===== config.mk =====
export PLATFORM = asap7
export DESIGN_NAME = sprite_anim_lut_flat
export DESIGN_NICKNAME = d
export VERILOG_FILES = /design/src/rtl/sprite_anim_lut_pkg.sv /design/src/rtl/sprite_anim_lut_if.sv /design/src/rtl/sprite_anim_lut_seq.sv /design/src/rtl/sprite_anim_lut.sv /design/src/flat_wrapper.sv
export VERILOG_INCLUDE_DIRS = /design/src /design/src/rtl
export SDC_FILE = /design/constraint.sdc
export NUM_CORES = 1
export LEC_CHECK = 0
export ABC_AREA = 1
export BUFFER_PORTS_ARGS = -buffer_cell BUFx2_ASAP7_75t_R
export CAP_MARGIN = 20
export CELL_PAD_IN_SITES_DETAIL_PLACEMENT = 0
export CELL_PAD_IN_SITES_GLOBAL_PLACEMENT = 1
export CORE_AREA = 0.8 0.8 6.1 6.3
export CORNER = TC
export CTS_BUF_LIST = BUFx8_ASAP7_75t_R
export CTS_CLUSTER_SIZE = 40
export DETAILED_ROUTE_END_ITERATION = 7
export DIE_AREA = 0 0 6.9 7.1
export PLACE_DENSITY_LB_ADDON = 0.25
export SYNTH_ARGS = -nofsm -noshare
export SYNTH_HDL_FRONTEND = slang
export SYNTH_SLANG_ARGS = --single-unit

===== constraint.sdc =====
# times in ps, capacitances in fF
create_clock -name clk -period 210 [get_ports clk]
set_clock_uncertainty 10 [all_clocks]
set_input_delay 42 -clock clk [delete_from_list [all_inputs] [get_ports clk]]
set_output_delay 42 -clock clk [all_outputs]
set_load 2 [all_outputs]

===== src/rtl/sprite_frames.svh =====
// Bitmap contents of every animation frame, as a function of (frame, row, column).
function automatic logic [7:0] sprite_frame_pix(input int f, input int yy, input int xx);
    int v;
    v = (xx + 2 * yy + 3 * f) ^ (xx >> 2);
    return 8'(v);
endfunction


===== src/rtl/sprite_anim_lut_pkg.sv =====
// Shared types for the animated sprite store: pixel type, animation mode and sequencer states.
package sprite_pkg;

    localparam int SPRITE_BPP = 3;

    typedef logic [SPRITE_BPP-1:0] pixel_t;

    localparam pixel_t PIX_TRANSPARENT = '0;

    typedef enum logic {
        ANIM_LOOP     = 1'b0,
        ANIM_PINGPONG = 1'b1
    } anim_mode_e;

    typedef enum logic [1:0] {
        PLAY_FWD = 2'd0,
        PLAY_BWD = 2'd1,
        PAUSED   = 2'd2
    } anim_state_e;

    // Index width for a table of v entries, never narrower than one bit.
    function automatic int clog2_min1(input int v);
        return (v > 1) ? $clog2(v) : 1;
    endfunction

endpackage


===== src/rtl/sprite_anim_lut_if.sv =====
// Pixel lookup bus: request side (coordinates, mirror) and registered result side.
interface sprite_anim_lut_if #(
    parameter int XW  = 5,
    parameter int YW  = 5,
    parameter int BPP = 3
);
    logic           req_valid;
    logic [XW-1:0]  x;
    logic [YW-1:0]  y;
    logic           mirror;
    logic           pix_valid;
    logic [BPP-1:0] pixel;

    modport master (
        output req_valid, x, y, mirror,
        input  pix_valid, pixel
    );

    modport slave (
        input  req_valid, x, y, mirror,
        output pix_valid, pixel
    );
endinterface


===== src/rtl/sprite_anim_lut_seq.sv =====
// Animation sequencer: hold counter, play direction and displayed frame index.
module sprite_anim_seq
    import sprite_pkg::*;
#(
    parameter int  NFRAMES = 4,
    parameter int  HOLD    = 8,
    parameter int  MODE    = 0,
    localparam int FW      = clog2_min1(NFRAMES),
    localparam int CW      = clog2_min1(HOLD)
) (
    input  logic          clk,
    input  logic          rst,
    input  logic          frame_tick,
    input  logic          anim_en,
    input  logic          anim_restart,
    output logic [FW-1:0] frame_idx
);

    anim_state_e   st_q, st_d;
    logic          bwd_q, bwd_d;
    logic          cur_bwd;
    logic [CW-1:0] cnt_q, cnt_d;
    logic [FW-1:0] frm_q, frm_d;

    always_ff @(posedge clk or posedge rst) begin
        if (rst) begin
            st_q  <= PLAY_FWD;
            bwd_q <= 1'b0;
            cnt_q <= '0;
            frm_q <= '0;
        end else begin
            st_q  <= st_d;
            bwd_q <= bwd_d;
            cnt_q <= cnt_d;
            frm_q <= frm_d;
        end
    end

    always_comb begin
        // bwd_q remembers the direction across a pause
        cur_bwd = (st_q == PLAY_BWD) || ((st_q == PAUSED) && bwd_q);
        cnt_d   = cnt_q;
        frm_d   = frm_q;
        bwd_d   = cur_bwd;
        st_d    = st_q;

        if (anim_restart) begin
            cnt_d = '0;
            frm_d = '0;
            bwd_d = 1'b0;
        end else if (frame_tick && anim_en) begin
            if (cnt_q == CW'(HOLD - 1)) begin
                cnt_d = '0;
                if (NFRAMES > 1) begin
                    if (MODE == int'(ANIM_PINGPONG)) begin
                        if (!cur_bwd) begin
                            if (frm_q == FW'(NFRAMES - 1)) begin
                                bwd_d = 1'b1;
                                frm_d = FW'(NFRAMES - 2);
                            end else begin
                                frm_d = frm_q + FW'(1);
                            end
                        end else if (frm_q == '0) begin
                            bwd_d = 1'b0;
                            frm_d = FW'(1);
                        end else begin
                            frm_d = frm_q - FW'(1);
                        end
                    end else begin
                        frm_d = (frm_q == FW'(NFRAMES - 1)) ? '0 : frm_q + FW'(1);
                    end
                end
            end else begin
                cnt_d = cnt_q + CW'(1);
            end
        end

        if (!anim_en)
            st_d = PAUSED;
        else if (bwd_d)
            st_d = PLAY_BWD;
        else
            st_d = PLAY_FWD;
    end

    assign frame_idx = frm_q;

endmodule


===== src/rtl/sprite_anim_lut.sv =====
// Animated sprite store with one-cycle registered pixel lookup.
// Optional horizontal flip is built only when SPRITE_MIRROR_EN is defined.
module sprite_anim_lut
    import sprite_pkg::*;
#(
    parameter int  W       = 32,
    parameter int  H       = 32,
    parameter int  NFRAMES = 4,
    parameter int  BPP     = 3,
    parameter int  HOLD    = 8,
    parameter int  MODE    = 0,
    localparam int XW      = clog2_min1(W),
    localparam int YW      = clog2_min1(H),
    localparam int FW      = clog2_min1(NFRAMES)
) (
    input  logic              clk,
    input  logic              rst,
    input  logic              frame_tick,
    input  logic              anim_en,
    input  logic              anim_restart,
    sprite_anim_lut_if.slave  bus,
    output logic [FW-1:0]     frame_idx
);

    `include "sprite_frames.svh"

    logic [BPP-1:0] rom [NFRAMES][H][W];

    for (genvar f = 0; f < NFRAMES; f++) begin : g_frame
        for (genvar r = 0; r < H; r++) begin : g_row
            for (genvar c = 0; c < W; c++) begin : g_col
                assign rom[f][r][c] = BPP'(sprite_frame_pix(f, r, c));
            end
        end
    end

    sprite_anim_seq #(
        .NFRAMES (NFRAMES),
        .HOLD    (HOLD),
        .MODE    (MODE)
    ) u_seq (
        .clk          (clk),
        .rst          (rst),
        .frame_tick   (frame_tick),
        .anim_en      (anim_en),
        .anim_restart (anim_restart),
        .frame_idx    (frame_idx)
    );

    logic           in_range_p0;
    logic [XW-1:0]  xr_p0;
    logic [BPP-1:0] pix_p0;
    logic           vld_p1;
    logic [BPP-1:0] pix_p1;

    // Stage p0: range check on raw coordinates, optional flip, ROM read
    always_comb begin
        in_range_p0 = (int'(bus.x) < W) && (int'(bus.y) < H);
        xr_p0       = bus.x;
`ifdef SPRITE_MIRROR_EN
        if (bus.mirror)
            xr_p0 = XW'(W - 1) - bus.x;
`endif
        pix_p0 = BPP'(PIX_TRANSPARENT);
        if (in_range_p0)
            pix_p0 = rom[frame_idx][bus.y][xr_p0];
    end

`ifndef SPRITE_MIRROR_EN
    logic unused_mirror;
    assign unused_mirror = bus.mirror;
`endif

    // Stage p1: registered result; pixel holds when no request arrives
    always_ff @(posedge clk or posedge rst) begin
        if (rst) begin
            vld_p1 <= 1'b0;
            pix_p1 <= '0;
        end else begin
            vld_p1 <= bus.req_valid;
            if (bus.req_valid)
                pix_p1 <= pix_p0;
        end
    end

    assign bus.pix_valid = vld_p1;
    assign bus.pixel     = pix_p1;

endmodule


===== src/flat_wrapper.sv =====
// flat-port wrapper written by rule: the top's interface ports become plain ports
module sprite_anim_lut_flat import sprite_pkg::*;
#(
    parameter int  W       = 32,
    parameter int  H       = 32,
    parameter int  NFRAMES = 4,
    parameter int  BPP     = 3,
    parameter int  HOLD    = 8,
    parameter int  MODE    = 0,
    localparam int XW      = clog2_min1(W),
    localparam int YW      = clog2_min1(H),
    localparam int FW      = clog2_min1(NFRAMES)
)
  (clk, rst, frame_tick, anim_en, anim_restart, frame_idx, bus_req_valid, bus_x, bus_y, bus_mirror, bus_pix_valid, bus_pixel);
  sprite_anim_lut_if #(.XW(5), .YW(5), .BPP(BPP)) bus_i ();
  input  logic clk;
  input  logic rst;
  input  logic frame_tick;
  input  logic anim_en;
  input  logic anim_restart;
  output logic [FW-1:0] frame_idx;
  input wire logic [$bits(bus_i.req_valid)-1:0] bus_req_valid;
  input wire logic [$bits(bus_i.x)-1:0] bus_x;
  input wire logic [$bits(bus_i.y)-1:0] bus_y;
  input wire logic [$bits(bus_i.mirror)-1:0] bus_mirror;
  output wire logic [$bits(bus_i.pix_valid)-1:0] bus_pix_valid;
  output wire logic [$bits(bus_i.pixel)-1:0] bus_pixel;
  assign bus_i.req_valid = bus_req_valid;
  assign bus_i.x = bus_x;
  assign bus_i.y = bus_y;
  assign bus_i.mirror = bus_mirror;
  assign bus_pix_valid = bus_i.pix_valid;
  assign bus_pixel = bus_i.pixel;
  sprite_anim_lut #(.W(W), .H(H), .NFRAMES(NFRAMES), .BPP(BPP), .HOLD(HOLD), .MODE(MODE)) u_core (.clk(clk), .rst(rst), .frame_tick(frame_tick), .anim_en(anim_en), .anim_restart(anim_restart), .bus(bus_i), .frame_idx(frame_idx));
endmodule

=== Word level (Yosys, flattened, before mapping) ===
Cells that the tools add are included.

* Bits in read-only memories: 0
* Register bits: 9
* Input port bits: 17
* Memories kept: 0
* Bits in latches: 0
* Logic and storage cells: 34
* RAM bits: 0

* Multiplexer cells: 16
* Shift operators: 0
* Add/subtract/negate cells: 2
* Equal/unequal tests: 2
* Order comparisons: 3
* Divide/modulo/power cells: 0
* Multipliers: 0
* Bitwise logic cells: 3
* Reductions and logical operators: 4

{| class="wikitable"
|+ Operators with widths
! operator !! count
|-
| $bmux 3072 s2 || 1
|-
| $mux 3072 || 2
|-
| $bmux 96 s5 || 1
|-
| $mux 96 || 2
|-
| $bmux 3 s5 || 1
|-
| $mux 3 || 5
|-
| $ge 6x6->1 const B || 2
|-
| $not 5->6 || 2
|-
| $mux 2 || 4
|-
| $reduce_bool 2->1 || 2
|-
| $add 3x1->3 const B || 1
|-
| $eq 3x3->1 const B || 1
|-
| $ge 3x3->1 const B || 1
|-
| $not 2->3 || 1
|-
| $add 2x1->2 const B || 1
|-
| $eq 2x2->1 const B || 1
|-
| $reduce_and 2->1 || 1
|-
| $logic_and 1x1->1 || 1
|}

=== Longest topological paths before layout ===
Gate-level depths: netlist of run 1.

* Depth after elaboration: 10
* Mapped depth: 9

=== By module ===
A second synthesis of run 1 with hierarchy kept.

* Cells, all modules: 76
* Area total of the unflattened synthesis: 10.264 µm²

{| class="wikitable"
|+ Modules (own cells, without submodules)
! module !! sequential area each (µm²) !! area an instance (µm²) !! instances !! cells each
|-
| sprite_anim_lut || 1.516 || 5.715 || 1 || 43
|-
| sprite_anim_seq || 1.895 || 4.549 || 1 || 33
|}

=== Worst setup path after synthesis of run 1 ===
No wires, ideal clock.

* Path type: reg-to-reg
* From: register u_core.u_seq.frm_q[1], in the netlist u_core.u_seq.frame_idx[1]
* To: register u_core.pix_p1[1], in the netlist u_core.bus.pixel[1]
* Cell stages (with the launch flop): 6
* Period minus slack after synthesis: 210.6 ps
* Slack: -0.6 ps
* Setup time: 18.8 ps
* Arrival time: 181.9 ps
* Path buffers: 1
* Cell sequence: DFFASRHQNx1 -> BUFx6f -> XOR2x1 -> XOR2x2 -> XOR2x1 -> AO21x2

* Cells in the longest elaborated chain, start to end: 10

{| class="wikitable"
|+ Ends and longest elaborated chain
! item !! line !! text
|-
| from (decl) || sprite_anim_lut_seq.sv:23 || <nowiki>logic [FW-1:0] frm_q, frm_d;</nowiki>
|-
| from (signal assigned) || sprite_anim_lut_seq.sv:35 || <nowiki>frm_q <= frm_d;</nowiki>
|-
| $not 2->3 (not written as such) || sprite_anim_lut.sv:66 || <nowiki>pix_p0 = rom[frame_idx][bus.y][xr_p0];</nowiki>
|-
| $bmux 3072 s2 || sprite_anim_lut.sv:66 ||
|-
| $mux 3072 (not written as such) (2 in series) || sprite_anim_lut.sv:66 ||
|-
| $bmux 96 s5 || sprite_anim_lut.sv:66 ||
|-
| $mux 96 (not written as such) (2 in series) || sprite_anim_lut.sv:66 ||
|-
| $bmux 3 s5 || sprite_anim_lut.sv:66 ||
|-
| $mux 3 (not written as such) (2 in series) || sprite_anim_lut.sv:66 ||
|-
| to (signal assigned) || sprite_anim_lut.sv:82 || <nowiki>pix_p1 <= pix_p0;</nowiki>
|-
| to (decl) || sprite_anim_lut.sv:54 || <nowiki>logic [BPP-1:0] pix_p1;</nowiki>
|}

No other way between the ends. The select of a mux whose other input is x is not followed.
A chain may end at the register's enable or synchronous reset.

=== Worst setup path after layout of run 1 ===
Same ends and word-level chain as after synthesis.

==> results of run 1 <==
## through the flow
stage                     cells  cell area (sq um)
after floorplan              81               10.2
after global placement      145               13.3
after detailed placement    145               13.3
after CTS                   150               14.1
after global routing        151               14.3
final                       151               14.3
## worst max-delay path: stages (launching register included)
cell and delay [ps]:
DFFASRHQNx1 63, BUFx3 27, XOR2x1 25, XOR2x2 35
XOR2x1 20, AO21x2 21
## power by group through the flow
stage / Sequential [mW] / Combinational (mW) / Clock (mW)
final: 0.0412 / 0.0378 / 0.0676
after global routing: 0.0415 / 0.0401 / 0.0713
after floorplan: 0.0416 / 0.0252 / 0
after detailed placement: 0.0420 / 0.0379 / 0
after CTS: 0.0414 / 0.0383 / 0.0684
after global placement: 0.0419 / 0.0376 / 0
## cell usage after synthesis, types with 2 or more instances
| cell type | instances | area, sq um |
|---|---|---|
| NAND2x1 | 7 | 0.612 |
| AOI21x1 | 2 | 0.233 |
| OAI21x1 | 4 | 0.467 |
| NOR3x1 | 2 | 0.321 |
| XOR2x2 | 5 | 0.802 |
| NAND2x2 | 2 | 0.292 |
| XOR2x1 | 2 | 0.350 |
| NAND3x1 | 2 | 0.321 |
| AND3x1 | 4 | 0.350 |
| INVx1 | 13 | 0.569 |
| BUFx6f | 2 | 0.292 |
| DFFASRHQNx1 | 9 | 3.41 |
| NOR2x1 | 8 | 0.700 |
| AO21x1 | 3 | 0.262 |
## flip-flops by register name (all words and copies together) (netlist names)
register,count
u_core.bus.pix_valid,1
u_core.u_seq.frame_idx,2
u_core.u_seq.cnt_q,3
u_core.bus.pixel,3
## cell families after synthesis
family | after synthesis
other | 1
buffers and inverters | 18
AOI/OAI and AO/OA | 10
DFF | 9
xor gates and xnor gates | 8
and+or+nand+nor | 27
## layout make-up
type | count | share of cell area, %
tie cells | 9 | 2.76
inverters | 15 | 5.83
well taps | 40 | 8.18
clock inverters | 1 | 0.307
multi-input cells | 45 | 36.7
flip-flops and latches | 9 | 23.9
clock buffers | 3 | 3.68
repair buffers | 29 | 18.6
## routing by layer
layer	vias up	track usage [%]	share of wire (%)
M5	0	2.13	4.9
M3	23	8.06	48
M7	-	0	0
M4	12	1.43	6.3
M2	337	8.67	40
M6	0	0	0
M1	284	-	-
## worst paths after layout
| kind | endpoint | slack, ps | cells past startpoint |
|---|---|---|---|
| min reg2reg | u_core.bus.pixel[2] | 63 | 2 |
| min | u_core.bus.pix_valid | 3 | 1 |
| max | u_core.bus.pixel[1] | -8 | 5 |
| max in group asynchronous | u_core.u_seq.frame_idx[1] | 168 | 2 |
| min in group asynchronous | u_core.u_seq.cnt_q[1] | 6 | 2 |
| max reg2reg | u_core.bus.pixel[1] | -8 | 5 |
## repair_timing
item                                    CTS  global route
setup buffers                             1             1
pin swaps                                 4             1
endpoints found under the setup margin    4             4
resized for setup                         6             2
==> results.py, run 1 <==
metrics = {
    "global_routing": {
        "grt_pass1_wl_microns": 264,
        "grt_start_max_net_pins": 10,
        "total_grt_usage_pct": 4.13,
        "grt_pass1_vias": 676,
        "grt-ovfl-total": 0,
    },
    "synthesis": {
        "post_synth_fa_ha_maj_area_fraction_pct": 0,
        "synth_async_sr_flop_share_pct": 100,
        "count_of_unique_library_cells_instantiated_by_yosys": 22,
        "synth_seq_cells": 9,
        "post_synth_instance_area_sq_um": 9.83,
        "synth_instances": 73,
        "synthesized_area_fraction_occupied_by_and_or_nand_nor_cells_pct": 28.5,
        "seq_total_area_yosys_pct": 34.7,
        "largest_family_of_logic_cells_by_synthesized_area": "simple AND/OR/NAND/NOR gates",
        "synth_compound_gate_area_share_pct": 10.8,
        "synth_warnings": 1,
        "post_synth.cell_area_avg_sq_um": 0.135,
        "post_synth_xor_area_fraction_pct": 13.4,
        "synthFlopType": "DFFASRHQNx1",
    },
    "place": {
        "post-dp-hpwl_microns": 128,
        "globalplace.congestion": 0.460,
        "worst_setup_timing_slack_at_the_placement_stage_ps": -7.98,
        "quantity_of_i_o_buffers_inserted_on_ports": 18,
    },
    "clock_network": {
        "ctsHoldBuffers": 0,
        "clk-insertion-delay-late_ps": 42,
        "cts_made_buffers": 3,
        "cts_max_path_buffers": 2,
        "cts_root_buffer": "BUFx8",
        "clock_tree_from_tritoncts": "built",
        "clock_sinks": 9,
        "htreeDepth": 1,
        "worst_setup_hold_path_clk_slew_ps": 11,
    },
    "critical_path": {
        "worstPathMaxFanout": 2,
        "worst-setup-path-type": "flip-flop to flip-flop",
        "cp-startpoint": "u_core.u_seq.frame_idx[1]",
        "worst-endpoint-arrival_ps": 233,
        "timing.critical_path.to_type": "flip-flop",
        "cp_data_required_time_ps": 225,
        "timing.rr.start": "u_core.u_seq.frame_idx[1]",
        "setup.worst_path.start_class": "flip-flop",
    },
    "die": {
        "design.portCount": 23,
        "initial_core_util_pct": 34.7,
        "die_wd_microns": 6.90,
        "rows": 20,
        "dieArea_sq_um": 49.0,
        "height_of_the_die_microns": 7.10,
        "placeableCoreArea_sq_um": 28.3,
    },
    "sta": {
        "hold-worst-slack_ps": 2.51,
        "finalCritPeriodShare_pct": 104,
        "slew_violations": 0,
        "tightest_slew_ps": 74.7,
        "hold_viol_final": 0,
        "max_freq_mhz": 4580,
        "sum_of_negative_setup_slack_ps": -12.6,
        "timing.final.crit_period_ps": 218,
        "setup_repair_after_global_routing_missed_its_margin": "yes",
        "setup-violations-final": 2,
        "final_critical_path_setup_slack_ps": -8.15,
        "max_slew_margin_pct": 76.7,
    },
    "layout": {
        "final_layout_size_suffix_gt1_share_pct": 41.4,
        "layout.nets": 129,
        "mostFrequentLayoutCell": "BUFx2",
        "fill_cells": 164,
        "areaGrowthSynthToFinish_pct": 45.1,
        "antenna_cells_inserted": 0,
        "area_used_by_sequential_logic_in_the_layout_sq_um": 3.41,
        "final_util_pct": 50.4,
        "multi_input_area_sq_um": 5.23,
        "layout_common_cells": "BUFx2 (16), INVx1 (14), DFFASRHQNx1 (9), TIEHIx1 (9), NOR2x1 (8)",
    },
    "route": {
        "drt_iter0_markers": 7,
        "wl_m4_microns": 9,
        "routed_vias": 656,
        "wire_per_inst_microns": 0.947,
        "route.antenna.remaining_nets": 0,
        "routed_length_on_m2_microns": 57,
        "wirelength_microns": 143,
        "m3_wirelength_microns": 69,
        "detail_route.first_pass.iterations": 2,
        "viasPerCell": 4.34,
        "drc_markers": 0,
    },
    "min_path": {
        "min_path_type": "input pin to flip-flop",
        "worst_min_delay_path_startpoint": "bus_req_valid",
    },
    "power_and_ir_drop": {
        "power.share.switching_pct": 26.9,
        "power_report.internal_total_mw": 0.107,
        "power.clock.fraction_pct": 46.1,
        "sequentialPowerShare_pct": 28.1,
        "power_mw": 0.147,
        "p_leak_nw": 11.9,
        "vdd.ir_drop.worst_mv": 4.09,
        "switchingPower_mw": 0.0395,
        "power.density_cell_area_nw_per_um2": 10300,
        "comb_power_share_pct": 25.8,
    },
    "run": {
        "cap_viol_max_count": 0,
    },
    "outcome": {
        "outcome": "finished with violations",
        "failing_checks": "negative setup slack",
    },
}
Power figures use the tool's default switching activity.
==> inputs of run 2 (changes only) <==
CORE_AREA = 0.8 0.8 5.9 6.6   (was 0.8 0.8 6.1 6.3)
DIE_AREA = 0 0 6.7 7.4   (was 0 0 6.9 7.1)
==> run 2 against run 1 <==
Against the previous run:
- via count shrank 0.30%
- global-route usage is essentially flat
- largest power group unchanged
- first-iteration DRC count up 14%
- sequential power about the same
- the flow still finishes with violations (negative setup slack)
- clock power barely moved
- highest routed layer unchanged
- non-clock buffer count fell by 1
- clock-buffer cell count stayed put
- final cell count grew 0.66%
- register-to-register slack improved by 3 ps
==> results.py, run 2 (synthesis gave the netlist of run 1 again) <==
metrics = {
    "critical_path": {
        "worstPathMaxFanout": 5,
        "path_cells": "BUFx6f > XOR2x1 > XOR2x2 > XOR2x1 > AO21x2",
        "rr_endpoint": "u_core.bus.pixel[1]",
        "cp-startpoint": "u_core.u_seq.frame_idx[1]",
        "worst-endpoint-arrival_ps": 230,
        "cp_data_required_time_ps": 225,
        "worst-setup-path-type": "flip-flop to flip-flop",
        "timing.critical_path.max_delay_family": "XOR/XNOR gates",
        "cpMaxStageDelayCell": "DFFASRHQNx1",
        "setup.worst_path.start_class": "flip-flop",
        "path_depth": 5,
        "timing.critical_path.to_type": "flip-flop",
        "timing.rr.start": "u_core.u_seq.frame_idx[1]",
        "critical-path-top-cell-by-count": "XOR2x1",
        "worst-path-buf-inv": 1,
        "rrSetupSlack_ps": -6,
        "worst_setup_path_endpoint": "u_core.bus.pixel[1]",
        "cpPeakStageDelay_ps": 58,
        "timing.reg2reg.worst_path_depth": 5,
    },
    "route": {
        "routed_length_on_m2_microns": 53,
        "wl_m4_microns": 17,
        "route.antenna.remaining_nets": 0,
        "highest-signal-layer": "M5",
        "m3_wirelength_microns": 65,
        "routed_vias": 654,
        "detail_route.first_pass.iterations": 2,
        "wirelength_microns": 143,
        "viasPerCell": 4.30,
        "drt_iter0_markers": 8,
        "wire_per_inst_microns": 0.941,
        "drc_markers": 0,
    },
    "global_routing": {
        "grt_pass1_vias": 648,
        "total_grt_usage_pct": 4.15,
        "grt_pass1_wl_microns": 247,
        "grt_start_max_net_pins": 10,
        "grt-ovfl-total": 0,
    },
    "power_and_ir_drop": {
        "vdd.ir_drop.worst_mv": 5.08,
        "power_report.internal_total_mw": 0.107,
        "power.density_cell_area_nw_per_um2": 10300,
        "power_mw": 0.147,
        "power.share.switching_pct": 26.9,
        "p_leak_nw": 11.5,
        "sequentialPowerShare_pct": 28.2,
        "comb_power_share_pct": 25.7,
        "switchingPower_mw": 0.0394,
        "power.clock.fraction_pct": 46.2,
    },
    "clock_network": {
        "cts_root_buffer": "BUFx8",
        "clk-insertion-delay-late_ps": 42,
        "clock_sinks": 9,
        "cts_max_path_buffers": 2,
        "worst_setup_hold_path_clk_slew_ps": 11,
        "ctsHoldBuffers": 0,
        "htreeDepth": 1,
        "clock_tree_from_tritoncts": "built",
        "cts_made_buffers": 3,
    },
    "layout": {
        "mostFrequentLayoutCell": "BUFx2",
        "antenna_cells_inserted": 0,
        "layout_common_cells": "BUFx2 (16), INVx1 (13), DFFASRHQNx1 (9), TIEHIx1 (9), NOR2x1 (8)",
        "final_layout_size_suffix_gt1_share_pct": 41.8,
        "area_used_by_sequential_logic_in_the_layout_sq_um": 3.41,
        "layout.nets": 128,
        "fill_cells": 164,
        "multi_input_area_sq_um": 5.23,
        "areaGrowthSynthToFinish_pct": 44.4,
    },
    "sta": {
        "max_freq_mhz": 4640,
        "sum_of_negative_setup_slack_ps": -7.79,
        "final_critical_path_setup_slack_ps": -5.54,
        "hold_viol_final": 0,
        "tightest_slew_ps": 73.4,
        "slew_violations": 0,
        "setup-violations-final": 2,
        "setup_repair_after_global_routing_missed_its_margin": "yes",
        "timing.final.crit_period_ps": 216,
        "max_slew_margin_pct": 77.1,
        "finalCritPeriodShare_pct": 103,
    },
    "outcome": {
        "failing_checks": "negative setup slack",
        "outcome": "finished with violations",
    },
    "die": {
        "height_of_the_die_microns": 7.40,
        "placeableCoreArea_sq_um": 28.8,
        "design.portCount": 23,
        "dieArea_sq_um": 49.6,
        "rows": 21,
        "die_wd_microns": 6.70,
        "initial_core_util_pct": 34.1,
    },
    "place": {
        "quantity_of_i_o_buffers_inserted_on_ports": 18,
        "post-dp-hpwl_microns": 123,
        "globalplace.congestion": 0.456,
    },
    "min_path": {
        "min_path_type": "input pin to flip-flop",
    },
    "run": {
        "cap_viol_max_count": 0,
    },
}
run 2: worst min path at each step:
| stage | start | endpoint | cells past startpoint |
|---|---|---|---|
| final | bus_req_valid | u_core.bus.pix_valid | 1 |
| after global placement | bus_req_valid | u_core.bus.pix_valid | 1 |
| after CTS | bus_req_valid | u_core.bus.pix_valid | 1 |
| after global routing | bus_req_valid | u_core.bus.pix_valid | 1 |
| after detailed placement | bus_req_valid | u_core.bus.pix_valid | 1 |
| after floorplan | bus_req_valid | u_core.bus.pix_valid | 0 |
run 2: what timing repair did:
| action | CTS | global route |
|---|---|---|
| endpoints found under the hold margin | 0 | 0 |
| pin swaps | 4 | 2 |
| gates resized for setup | 3 | 5 |
| endpoints found under the setup margin | 4 | 5 |
| setup buffers | 3 | 0 |
run 2: final cells by class:
type / instances / share of cell area [%]
Clock inverter: 1 / 0.308
Multi-Input combinational cell: 45 / 36.9
Timing Repair Buffer: 28 / 17.7
Clock buffer: 3 / 3.70
Inverter: 15 / 5.96
Sequential cell: 9 / 24.0
Tie cell: 9 / 2.77
Tap cell: 42 / 8.63
run 2: metal layers:
| metal | up-vias | track usage, % |
|---|---|---|
| M7 | - | 0 |
| M6 | 0 | 0 |
| M5 | 0 | 1.37 |
| M4 | 15 | 2.83 |
| M3 | 32 | 8.10 |
| M2 | 326 | 8.21 |
| M1 | 281 | - |
run 2: power groups by stage:
stage | logic, mW | clock network [mW] | registers, mW
4_1_cts | 0.0380 | 0.0684 | 0.0413
3_3_place_gp | 0.0374 | 0 | 0.0418
3_5_place_dp | 0.0377 | 0 | 0.0419
6_report | 0.0376 | 0.0677 | 0.0413
5_1_grt | 0.0399 | 0.0708 | 0.0417
2_1_floorplan | 0.0252 | 0 | 0.0416
run 2: worst register-to-register path: cells and delay by family, from the launching register on:
family | cells | stage delay [ps]
buffers and inverters | 1 | 26
flip-flops | 1 | 58
XOR/XNOR | 3 | 84
AO/OA/AOI/OAI | 1 | 21
run 2: metrics by stage:
step	cell area (sq um)	hold slack [ps]	worst slack [ps]	utilization, %	instances
floorplan	10.2	21.6	-0.631	-	81
global placement	13.1	47.7	-5.01	45.6	145
detailed placement	13.1	47.8	-5.71	45.6	145
CTS	14.1	2.45	-5.26	48.9	152
global route	14.2	2.51	-12.0	49.3	152
finish	14.2	2.29	-5.54	49.3	152
